## src/rtl/half_argmin_stream.sv

```systemverilog
// rtl/half_argmin_stream.sv - streaming argmin over IEEE-754 half-precision vectors
// One result pulse per vector carrying minimum value, its index, element count-1 and overflow.
module half_argmin_stream #(
  parameter int IDX_W = 8
) (
  input  logic             clk,
  input  logic             rstn,
  input  logic             in_valid,
  input  logic             in_last,
  input  logic [15:0]      a,
  output logic             out_valid,
  output logic [15:0]      min_val,
  output logic [IDX_W-1:0] min_idx,
  output logic [IDX_W-1:0] count,
  output logic             ovf
);

  typedef enum logic {IDLE, ACC} state_t;

  state_t           state, state_nxt;
  logic [15:0]      run_min, run_min_nxt;
  logic [IDX_W-1:0] run_idx, run_idx_nxt;
  logic [IDX_W-1:0] cnt, cnt_nxt;
  logic             ovf_r, ovf_nxt;
  logic             done;

  // Sign-magnitude strict less-than; NaN/Inf are ordered by their raw bits.
  function automatic logic half_lt(input logic [15:0] x, input logic [15:0] y);
    logic r;
    if (x[15] != y[15]) r = x[15];
    else if (x[15])     r = (x[14:0] > y[14:0]);
    else                r = (x[14:0] < y[14:0]);
    return r;
  endfunction

  assign done = in_valid & in_last;

  always_comb begin
    state_nxt   = state;
    run_min_nxt = run_min;
    run_idx_nxt = run_idx;
    cnt_nxt     = cnt;
    ovf_nxt     = ovf_r;
    if (in_valid) begin
      if (state == IDLE) begin
        run_min_nxt = a;
        run_idx_nxt = '0;
        cnt_nxt     = '0;
        ovf_nxt     = 1'b0;
        state_nxt   = in_last ? IDLE : ACC;
      end else begin
        cnt_nxt = cnt + IDX_W'(1);
        if (&cnt) ovf_nxt = 1'b1;
        // Strict compare keeps the earliest index on ties.
        if (half_lt(a, run_min)) begin
          run_min_nxt = a;
          run_idx_nxt = cnt_nxt;
        end
        if (in_last) state_nxt = IDLE;
      end
    end
  end

  always_ff @(posedge clk or negedge rstn) begin
    if (!rstn) begin
      state   <= IDLE;
      run_min <= '0;
      run_idx <= '0;
      cnt     <= '0;
      ovf_r   <= 1'b0;
    end else begin
      state   <= state_nxt;
      run_min <= run_min_nxt;
      run_idx <= run_idx_nxt;
      cnt     <= cnt_nxt;
      ovf_r   <= ovf_nxt;
    end
  end

  // Result registers move only on the closing sample so they hold between pulses.
  always_ff @(posedge clk or negedge rstn) begin
    if (!rstn) begin
      out_valid <= 1'b0;
      min_val   <= '0;
      min_idx   <= '0;
      count     <= '0;
      ovf       <= 1'b0;
    end else begin
      out_valid <= done;
      if (done) begin
        min_val <= run_min_nxt;
        min_idx <= run_idx_nxt;
        count   <= cnt_nxt;
        ovf     <= ovf_nxt;
      end
    end
  end

endmodule

```

## config.mk

```make
export PLATFORM = ihp-sg13g2
export DESIGN_NAME = half_argmin_stream
export DESIGN_NICKNAME = d
export VERILOG_FILES = /design/src/rtl/half_argmin_stream.sv
export SDC_FILE = /design/constraint.sdc
export NUM_CORES = 1
export LEC_CHECK = 0
export ABC_AREA = 1
export ABC_CLOCK_PERIOD_IN_PS = 3460
export BUFFER_PORTS_ARGS = -buffer_cell sg13g2_buf_2
export CAP_MARGIN = 20
export CORE_AREA = 30 30 142 145
export CTS_BUF_LIST = sg13g2_buf_16
export CTS_CLUSTER_SIZE = 4
export DETAILED_ROUTE_END_ITERATION = 8
export DIE_AREA = 0 0 172 175
export PLACE_DENSITY = 0.75
export SYNTH_ARGS = -nofsm -noshare
export SYNTH_HDL_FRONTEND = slang
export SYNTH_SLANG_ARGS = --single-unit
```

## constraint.sdc

```tcl
create_clock -name clk -period 3.46 [get_ports clk]
set_input_delay 0.173 -clock clk [delete_from_list [all_inputs] [get_ports clk]]
set_output_delay 0.173 -clock clk [all_outputs]
set_load 0.01 [all_outputs]
```

==> impl_metrics.ini, run 1 <==
[clock_network]
cts_max_path_buffers = 2
cts-buffers-inserted = 17
clkLatencyLatePin_ns = 0.21
clk_pin_slew_worst_paths_ns = 0.02
cts_root_buf = buf_16
cts_tree = built
cts_setup_buffers = 0
cts_htree_levels = 4
cts_hold_buf = 0
cts_sinks = 68
ctsResizeCount = 0

[grt]
grt_pass1_wl_um = 18500
grt_max_degree = 17
grt_pass1_vias = 2936
overflow = 0
grt_usage = 0.0547
antenna_found_initial = 0

[critical_path]
required_ns = 3.55
crit_slowest_cell = nor4_1
cp_slowest_stage_delay_ns = 0.21
path_max_fanout = 8
cp_cell_sequence = inv_1 -> nor2_1 -> nor4_1 -> nand4_1 -> nor2_1 -> nand3_1 -> nand2_2 -> nand2_2 -> nand3_1 -> buf_1 -> buf_1 -> nand3_1 -> nand3_1 -> nand2_1
cp-end-kind = flip-flop
crit_top_cell = nand3_1
arrival_ns = 1.85
start_kind = flip-flop
criticalPathCategory = flip-flop to flip-flop

[final_layout]
finish.net_count = 503
drive_gt1_frac = 0.211
syn2layout_area_growth_pct = 23.1
insertedDiodeCount = 0
nFillCells = 664

[drt]
routedWlPerCell_um = 23.7
firstDrtPassIters = 4
drtAntennaViolNets = 0
routed_wirelength_um = 11700
vias = 2786
viasPerCell = 5.65
drc = 0
drtIter0Drc = 118

[sta]
finalMaxSlewViolations = 0
skew_ns = 0.00518
final.min_clock_period_ns = 1.76
drv_fanout = 1
finalCritPeriodShare = 0.510
max_freq_ghz = 0.567
grt_setup_unrepaired = no
setup_violations = 0
tns_ns = 0
maxSlewHeadroom = 0.891
finalHoldViolations = 0
worst_slew_pin_slew_ns = 0.273

[die]
fp.dieH_um = 175
num_rows = 30
start_util = 0.480
die_area_sq_mm = 0.0301
io_pins = 54
tap_cells = 0
dieWidth_um = 172
core_sq_mm = 0.0126

[pwr]
power.total_mw = 2.86
powerDensity_mw_per_mm2 = 383
p_leak_nw = 374
vdd_drop_max_mv = 3.59

[yosys]
synth-seq-area-share = 0.550
avgSynthCellArea_sq_um = 15.3
yosys_warnings = 1
yosys.cell_types.count = 27
synth_top_area_share = 0.550
synth_seq_cells = 68
syn_area_sq_mm = 0.00606
synth_fp_nets = 416
synth_area_leaders = dfrbpq_1 55%, nand2_1 6.7%, nand3_1 6.3%, inv_1 5.7%, nand2_2 4.7%
synth_top_area_cell = dfrbpq_1
syn_inst = 396

[outcome]
violations = max-fanout violations
status = complete, but fails checks

[place]
dp_hpwl_um = 9080
gp_congestion = 0.491
io_buffers = 53

[min_path]
hold_path_class = input port to async pin

[run]
drv_cap = 0
==> stage by stage <==
stage	instances	hold WS, ns	cell area, sq um	setup WS, ns	utilization
after floorplan	396	0.261	6060	2.07	-
after global placement	464	0.281	6620	1.73	0.524
after detailed placement	464	0.284	6620	1.66	0.524
after CTS	493	0.163	7460	1.70	0.591
after global routing	493	0.180	7460	1.51	0.591
final	493	0.181	7460	1.70	0.591
==> final timing paths <==
path,from,end,slack (ns),depth (start not counted)
setup / recovery,run_min[4],min_val[11],1.70,14
hold / removal,rstn,run_idx[5],0.18,1
setup reg to reg,run_min[4],min_val[11],1.70,14
hold reg to reg,min_val[7],min_val[7],0.29,2
max in group asynchronous,rstn,min_val[11],2.56,4
min in group clk,a[10],run_min[10],0.22,4
==> power by group <==
group / switching [mW] / internal (mW)
logic: 0.279 / 0.204
clock network: 0.279 / 0.718
registers: 0.0622 / 1.32
total: 0.620 / 2.24
==> Yosys cell counts <==
library cell  instances
and2_1               25
inv_1                64
nand2b_1              8
nor2_2                3
nor2b_1               1
nand4_1               2
a21o_1                1
buf_2                 2
buf_1                 8
a22oi_1               9
mux2_1                3
a21oi_1              18
o21ai_1              18
inv_2                 1
dfrbpq_1             68
buf_8                 1
nand2b_2              1
nand2_1              56
nand2_2              26
buf_4                 1
xnor2_1               1
nor3_1                6
nand3_1              42
nor4_1                1
inv_4                 2
nor4_2                1
nor2_1               27
==> worst max-delay path: cells and delay by family (launching register included) <==
family,cells,cell delay [ns]
buffers and inverters,3,0.44
AND/OR/NAND/NOR,11,1.05
flip-flops,1,0.16
==> cells in the final DEF, fill, tap and decap left out <==
master / Yosys / routed
a21o_1: 1 / 1
a21oi_1: 18 / 18
a22oi_1: 9 / 9
and2_1: 25 / 25
buf_1: 8 / 27
buf_16: 0 / 17
buf_2: 2 / 53
dfrbpq_1: 68 / 68
inv_1: 64 / 76
inv_2: 1 / 1
inv_4: 2 / 2
mux2_1: 3 / 3
nand2_1: 56 / 56
nand2_2: 26 / 26
nand2b_1: 8 / 8
nand2b_2: 1 / 1
nand3_1: 42 / 42
nand4_1: 2 / 2
nor2_1: 27 / 27
nor2_2: 3 / 3
nor2b_1: 1 / 1
nor3_1: 6 / 6
nor4_1: 1 / 1
nor4_2: 1 / 1
o21ai_1: 18 / 18
xnor2_1: 1 / 1
==> area by class of cell <==
| type | instances | area [sq um] | share of cell area |
|---|---|---|---|
| repair buffers | 80 | 677 | 0.0907 |
| multi-input cells | 249 | 2240 | 0.300 |
| flip-flops and latches | 68 | 3330 | 0.447 |
| clock inverters | 12 | 65.3 | 0.00876 |
| inverters | 67 | 377 | 0.0506 |
| clock buffers | 17 | 771 | 0.103 |
==> registers in the layout (all words and copies together) (netlist names) <==
signal / cells
min_idx: 8
run_min: 16
state: 1
min_val: 16
out_valid: 1
count: 8
cnt: 8
ovf_r: 1
ovf: 1
run_idx: 8
==> layer usage <==
| metal | track usage | wire length, um |
|---|---|---|
| Metal2 | 0.143 | 6580 |
| Metal3 | 0.0811 | 4810 |
| Metal5 | 0 | 0 |
| Metal4 | 0.000879 | 291 |
==> logic make-up after synthesis <==
| family | after synthesis | synth area share |
|---|---|---|
| mux | 3 | 0.00898 |
| xor+xnor | 1 | 0.00240 |
| buf+inv | 79 | 0.0811 |
| compound gates | 46 | 0.0721 |
| simple gates | 199 | 0.286 |
| flops | 68 | 0.550 |
Note: power is estimated with default switching activity, not from simulation.
==> inputs of run 2 (changes only) <==
==> config.mk (replaced) <==
export PLATFORM = ihp-sg13g2
export DESIGN_NAME = half_argmin_stream
export DESIGN_NICKNAME = d
export VERILOG_FILES = /design/src/rtl/half_argmin_stream.sv
export SDC_FILE = /design/constraint.sdc
export NUM_CORES = 1
export LEC_CHECK = 0
export ABC_AREA = 0
export ABC_CLOCK_PERIOD_IN_PS = 1800
export BUFFER_PORTS_ARGS = -buffer_cell sg13g2_buf_2
export CAP_MARGIN = 20
export CORE_AREA = 30 30 143 146
export CTS_BUF_LIST = sg13g2_buf_16
export CTS_CLUSTER_SIZE = 4
export DETAILED_ROUTE_END_ITERATION = 8
export DIE_AREA = 0 0 173 176
export PLACE_DENSITY = 0.74
export SYNTH_ARGS = -nofsm -noshare
export SYNTH_HDL_FRONTEND = slang
export SYNTH_SLANG_ARGS = --single-unit
==> constraint.sdc (replaced) <==
create_clock -name clk -period 1.8 [get_ports clk]
set_input_delay 0.09 -clock clk [delete_from_list [all_inputs] [get_ports clk]]
set_output_delay 0.09 -clock clk [all_outputs]
set_load 0.01 [all_outputs]
==> run 2 against run 1 <==
  * The flow still finishes with violations (max-fanout violations)
  * Count of clock-buffer cells in the layout is the same
  * Via count decreased by 6.1%
  * Area after synthesis increased by 1.9%
  * Worst hold slack worse by 0.098 ns
  * Power is 93% higher
  * Clock power is 93% higher
  * Routed wire length down 1.5%
  * Critical path type unchanged
  * Highest routed layer unchanged
==> impl_metrics.ini, run 2 <==
[final_layout]
layout_common_cells = 68 x dfrbpq_1, 57 x buf_2, 53 x mux2_1, 40 x inv_1, 32 x o21ai_1
finish.net_count = 435
insertedDiodeCount = 0
syn2layout_area_growth_pct = 22.8
drive_gt1_frac = 0.184
final_common_cell = dfrbpq_1
post_layout_nonfiller_instances = 425
reg_top3 = min_val (16), run_min (16)

[critical_path]
reg2reg_slack_ns = 0.09
reg2reg_depth = 10
arrival_ns = 1.79
criticalPathCategory = flip-flop to flip-flop
r2r_start = run_min[4]
cp_cell_sequence = nand2b_1 -> nand4_1 -> nor4_2 -> nand4_1 -> nand4_1 -> nand3b_1 -> buf_2 -> buf_4 -> mux2_1 -> mux2_1
crit_top_cell = nand4_1
required_ns = 1.89
cp_slowest_stage_delay_ns = 0.20
endpoint = min_val[13]
cp-end-kind = flip-flop
start_kind = flip-flop
r2r-end = min_val[13]
crit_slowest_cell = dfrbpq_1
crit_start = run_min[4]
path_max_fanout = 8

[yosys]
synthFlopType = dfrbpq_1
syn_inst = 327
synth-seq-area-share = 0.539
synth_area_leaders = dfrbpq_1 54%, mux2_1 16%, o21ai_1 4.7%, nand2b_1 3.8%, nand2_1 3.4%
synth.most_common_cell = dfrbpq_1
syn_area_sq_mm = 0.00618
synth_seq_cells = 68
synth_top_area_share = 0.539
synth_top_area_cell = dfrbpq_1
yosys.cell_types.count = 24
avgSynthCellArea_sq_um = 18.9
yosys_warnings = 1
synth_fp_nets = 347
synthTopCellsByCount = 68 x dfrbpq_1, 53 x mux2_1, 32 x o21ai_1

[die]
core_sq_mm = 0.0127
io_pins = 54
die_area_sq_mm = 0.0304
start_util = 0.485
num_rows = 30
tap_cells = 0
fp.dieH_um = 176
dieWidth_um = 173

[sta]
setup_violations = 0
maxSlewHeadroom = 0.903
hold_slack_ns = 0.0829
finalHoldViolations = 0
tns_ns = 0
max_freq_ghz = 0.586
finalCritPeriodShare = 0.948
finalMaxSlewViolations = 0
grt_setup_unrepaired = no
final.min_clock_period_ns = 1.71
drv_fanout = 1
skew_ns = 0.0130
worst_slew_pin_slew_ns = 0.243

[clock_network]
cts-buffers-inserted = 17
clkLatencyLatePin_ns = 0.22
cts_root_buf = buf_16
cts_tree = built
cts_hold_buf = 0
cts_max_path_buffers = 2
cts_sinks = 68
cts_htree_levels = 4
clk_pin_slew_worst_paths_ns = 0.02

[grt]
antenna_found_initial = 0
grt_pass1_wl_um = 18000
grt_usage = 0.0522
overflow = 0
grt_max_degree = 17
grt_pass1_vias = 2665

[pwr]
pwr-share-clk = 0.348
p_comb_frac = 0.174
p_leak_nw = 384
p_sw_frac = 0.204
vdd_drop_max_mv = 8.44
intPower_mw = 4.39
powerDensity_mw_per_mm2 = 727
power.total_mw = 5.52
power_switching_mw = 1.13
seqPwrFrac = 0.478

[drt]
drtAntennaViolNets = 0
routedWlPerCell_um = 27.1
vias = 2616
metal3RoutedLength_um = 4900
viasPerCell = 6.16
wl_metal4_um = 196
drtIter0Drc = 124
routed_wirelength_um = 11500
wl_metal2_um = 6400
firstDrtPassIters = 4
drc = 0

[place]
io_buffers = 53
gp_congestion = 0.499
dp.cells = 395
dp_hpwl_um = 8720

[min_path]
hold_path_class = input port to async pin

[outcome]
status = complete, but fails checks
violations = max-fanout violations

[run]
drv_cap = 0
run 2: changes by cell type after synthesis, moves of 7 or more:
cell,change
nor2_1,-23
nand2_1,-27
mux2_1,+50
and2_1,-19
nand2_2,-26
a21o_1,+8
nand3_1,-37
o21ai_1,+14
a22oi_1,-7
inv_1,-36
nand2b_1,+18
run 2: through the flow:
stage	utilization	area [sq um]	setup WS, ns
6_report	0.596	7590	0.0942
5_1_grt	0.596	7590	0.00148
4_1_cts	0.594	7570	0.0214
3_5_place_dp	0.528	6720	0.0370
3_3_place_gp	0.528	6720	0.107
2_1_floorplan	-	6180	0.320
run 2: what timing repair did:
| action | CTS | global route |
|---|---|---|
| pin swaps | 0 | 3 |
| endpoints found under the setup margin | 8 | 37 |
| gates resized for setup | 1 | 4 |
| setup buffers | 0 | 2 |
| hold endpoints to repair | 0 | 0 |
run 2: cell families (layout without fill, tap and decap cells):
kind of cell,after synthesis,count (layout),share of synthesized area
AND/OR/NAND/NOR,91,91,0.127
flip-flops,68,68,0.539
AO/OA/AOI/OAI,63,63,0.101
multiplexers,53,53,0.156
buffers and inverters,40,138,0.0488
XOR/XNOR,12,12,0.0282
run 2: worst min path at each step:
stage | start | end | slack [ns] | cells after the start
4_1_cts | in_valid | cnt[6] | 0.06 | 2
3_3_place_gp | run_idx[2] | run_idx[2] | 0.27 | 2
5_1_grt | a[0] | run_min[0] | 0.07 | 2
3_5_place_dp | min_idx[4] | min_idx[4] | 0.28 | 2
6_report | rstn | run_min[12] | 0.08 | 1
2_1_floorplan | rstn | cnt[0] | 0.19 | 0
run 2: cell type report:
type / count / area, sq um
inverter: 28 / 152
timing repair buffer: 81 / 706
multi-input combinational: 219 / 2560
clock inverter: 12 / 65.3
sequential: 68 / 3330
fill: 624 / 5150
clock buffer: 17 / 771
run 2: power by group through the flow:
stage	clock network, mW	logic (mW)	registers [mW]
finish	1.92	0.961	2.63
floorplan	0	0.641	2.64
detailed placement	0	0.952	2.64
global placement	0	0.936	2.64
global route	2.00	1.06	2.67
CTS	1.95	0.964	2.64
run 2: routing by layer:
metal / GRT usage / part of all wire / up-vias
Metal4: 0 / 0.017 / 0
Metal2: 0.139 / 0.56 / 1216
Metal5: 0 / 0 / -
Metal3: 0.0773 / 0.43 / 39
Metal1: - / - / 1361
run 2: critical path: cells and delay by family (launching register included):
kind / cells / cell delay [ns]
buffers and inverters: 2 / 0.26
AND/OR/NAND/NOR: 6 / 0.86
multiplexers: 2 / 0.24
flip-flops: 1 / 0.20
==> inputs of run 3 (changes only) <==
--- a/config.mk
+++ b/config.mk
@@ -7,14 +7,14 @@
 export LEC_CHECK = 0
 export ABC_AREA = 0
 export ABC_CLOCK_PERIOD_IN_PS = 1800
-export BUFFER_PORTS_ARGS = -buffer_cell sg13g2_buf_2
+export BUFFER_PORTS_ARGS = -buffer_cell sg13g2_buf_4
 export CAP_MARGIN = 20
-export CORE_AREA = 30 30 143 146
+export CORE_AREA = 30 30 189 113
 export CTS_BUF_LIST = sg13g2_buf_16
 export CTS_CLUSTER_SIZE = 4
 export DETAILED_ROUTE_END_ITERATION = 8
-export DIE_AREA = 0 0 173 176
-export PLACE_DENSITY = 0.74
+export DIE_AREA = 0 0 219 143
+export PLACE_DENSITY = 0.75
 export SYNTH_ARGS = -nofsm -noshare
 export SYNTH_HDL_FRONTEND = slang
 export SYNTH_SLANG_ARGS = --single-unit
==> run 3 against run 2 <==
  * The run still ends with max-fanout violations unresolved
  * Final area rose by 4.7%
  * Worst hold slack worse by 0.0082 ns
  * Register-to-register slack improved by 0.02 ns
  * Die area rose by 2.9%
  * Clock power about the same
  * Non-clock buffer count is 4 higher
  * Via count rose by 0.57%
  * Utilization up 3.6 points
  * Clock skew down 0.0066 ns
  * Routed wire length increased by 9.2%
  * Combinational power up 13%
  * Critical endpoint is now min_idx[1]
  * Largest cell class unchanged
  * Highest routed layer unchanged
==> impl_metrics.ini, run 3 (synthesis results as in run 2) <==
[final_layout]
post_layout_nonfiller_instances = 429
nFillCells = 606
finish.net_count = 439
regArea_sq_mm = 0.00333
drive_gt1_frac = 0.189
layout_common_cells = 68 x dfrbpq_1, 58 x buf_4, 53 x mux2_1, 40 x inv_1, 32 x o21ai_1
final_common_cell = dfrbpq_1
multi_input_area_sq_mm = 0.00257
insertedDiodeCount = 0
postLayoutCoreUtil = 0.632
syn2layout_area_growth_pct = 28.6
reg_top3 = min_val (16), run_min (16)

[drt]
drc = 0
routedWlPerCell_um = 29.3
metal3RoutedLength_um = 5700
drtAntennaViolNets = 0
routed_wirelength_um = 12600
drtIter0Drc = 137
wl_metal4_um = 203
wl_metal2_um = 6650
vias = 2631
firstDrtPassIters = 6
viasPerCell = 6.13

[sta]
setup_violations = 0
maxSlewHeadroom = 0.891
finalCritPeriodShare = 0.936
finalHoldViolations = 0
finalMaxSlewViolations = 0
skew_ns = 0.00641
setup_ws_ns = 0.116
worst_slew_pin_slew_ns = 0.273
max_freq_ghz = 0.594
final.min_clock_period_ns = 1.68
drv_fanout = 1

[pwr]
p_comb_frac = 0.192
pwr-share-clk = 0.340
power.total_mw = 5.66
seqPwrFrac = 0.468
p_leak_nw = 357
power_switching_mw = 1.16
powerDensity_mw_per_mm2 = 712
intPower_mw = 4.49
vdd_drop_max_mv = 4.39
p_sw_frac = 0.205

[critical_path]
reg2reg_depth = 10
r2r_start = run_min[10]
start_kind = flip-flop
reg2reg_slack_ns = 0.12
criticalPathCategory = flip-flop to flip-flop
arrival_ns = 1.76
required_ns = 1.87
cp-end-kind = flip-flop
path_max_fanout = 7
r2r-end = min_idx[1]

[grt]
grt_usage = 0.0548
metal2_usage = 0.134
overflow = 0
grt_pass1_wl_um = 19400
grt_pass1_vias = 2784
grt_max_degree = 17
grtUsagemetal4 = 0
antenna_found_initial = 0
grt_use_metal3 = 0.0907
grt-busiest-layer = Metal2

[die]
io_pins = 54
die_area_sq_mm = 0.0313
start_util = 0.491
dieWidth_um = 219
tap_cells = 0
fp.dieH_um = 143
core_sq_mm = 0.0126
num_rows = 21

[min_path]
hold_start = in_valid
hold_end = cnt[3]
whs_path_depth = 2
hold_path_class = input port to flip-flop

[clock_network]
clk_pin_slew_worst_paths_ns = 0.02
cts_htree_levels = 4
cts_root_buf = buf_16
cts_sinks = 68
clkLatencyLatePin_ns = 0.21
cts_hold_buf = 0
cts_tree = built
cts-buffers-inserted = 17
cts_max_path_buffers = 2

[outcome]
violations = max-fanout violations
status = complete, but fails checks

[place]
gp_congestion = 0.507
io_buffers = 53
post-place-ws_ns = 0.0378
dp_hpwl_um = 9710
dp.cells = 397

[run]
drv_cap = 0
run 3: cell count changes in the layout (fill, tap and decap cells not counted), sizes merged:
| cell | change |
|---|---|
| buf | +4 |
run 3: worst max path at each step:
stage                     start           to  slack, ns  cells after the start
CTS                  run_min[9]   min_val[3]       0.02                      9
floorplan            run_min[2]  run_min[14]       0.32                     11
global placement     run_min[9]  min_val[13]       0.08                      9
finish              run_min[10]   min_idx[1]       0.12                     10
global route         run_min[9]   min_idx[2]      -0.03                     10
detailed placement   run_min[9]   min_val[6]       0.04                      9
run 3: metrics by stage:
stage	cell area [sq um]	hold slack, ns	setup TNS (ns)
6_report	7940	0.0747	0
5_1_grt	7940	0.0701	-0.229
4_1_cts	7880	0.0590	0
3_5_place_dp	7040	0.278	0
3_3_place_gp	7040	0.273	0
2_1_floorplan	6180	0.187	0
run 3: final cells by class:
type	count	share of cell area
repair buffers	85	0.133
inverters	28	0.0192
flip-flops and latches	68	0.419
clock inverters	12	0.00822
clock buffers	17	0.0971
multi-input cells	219	0.323
run 3: power groups by stage:
stage	Combinational, mW	Clock, mW	Sequential (mW)
2_1_floorplan	0.641	0	2.64
3_3_place_gp	1.02	0	2.65
3_5_place_dp	1.05	0	2.66
4_1_cts	1.07	1.94	2.65
5_1_grt	1.18	2.00	2.68
6_report	1.09	1.92	2.65
run 3: metal layers:
| layer | vias to the layer above | share of wire |
|---|---|---|
| Metal3 | 42 | 0.45 |
| Metal1 | 1370 | - |
| Metal5 | - | 0 |
| Metal4 | 0 | 0.016 |
| Metal2 | 1219 | 0.53 |
run 3: critical path, cell delays in order (launching register included):
cell and delay, ns:
dfrbpq_1 0.22, xnor2_1 0.11, nand3_1 0.14, nor4_2 0.21, nand4_1 0.18, buf_1 0.11
and2_1 0.07, a21o_1 0.13, buf_2 0.14, mux2_1 0.14, o21ai_1 0.09
run 3: timing repair:
| item | in CTS | in global routing |
|---|---|---|
| pin swaps | 0 | 3 |
| setup buffers | 0 | 3 |
| gates cloned | 0 | 0 |
| endpoints found under the setup margin | 3 | 46 |
| resized for setup | 2 | 4 |
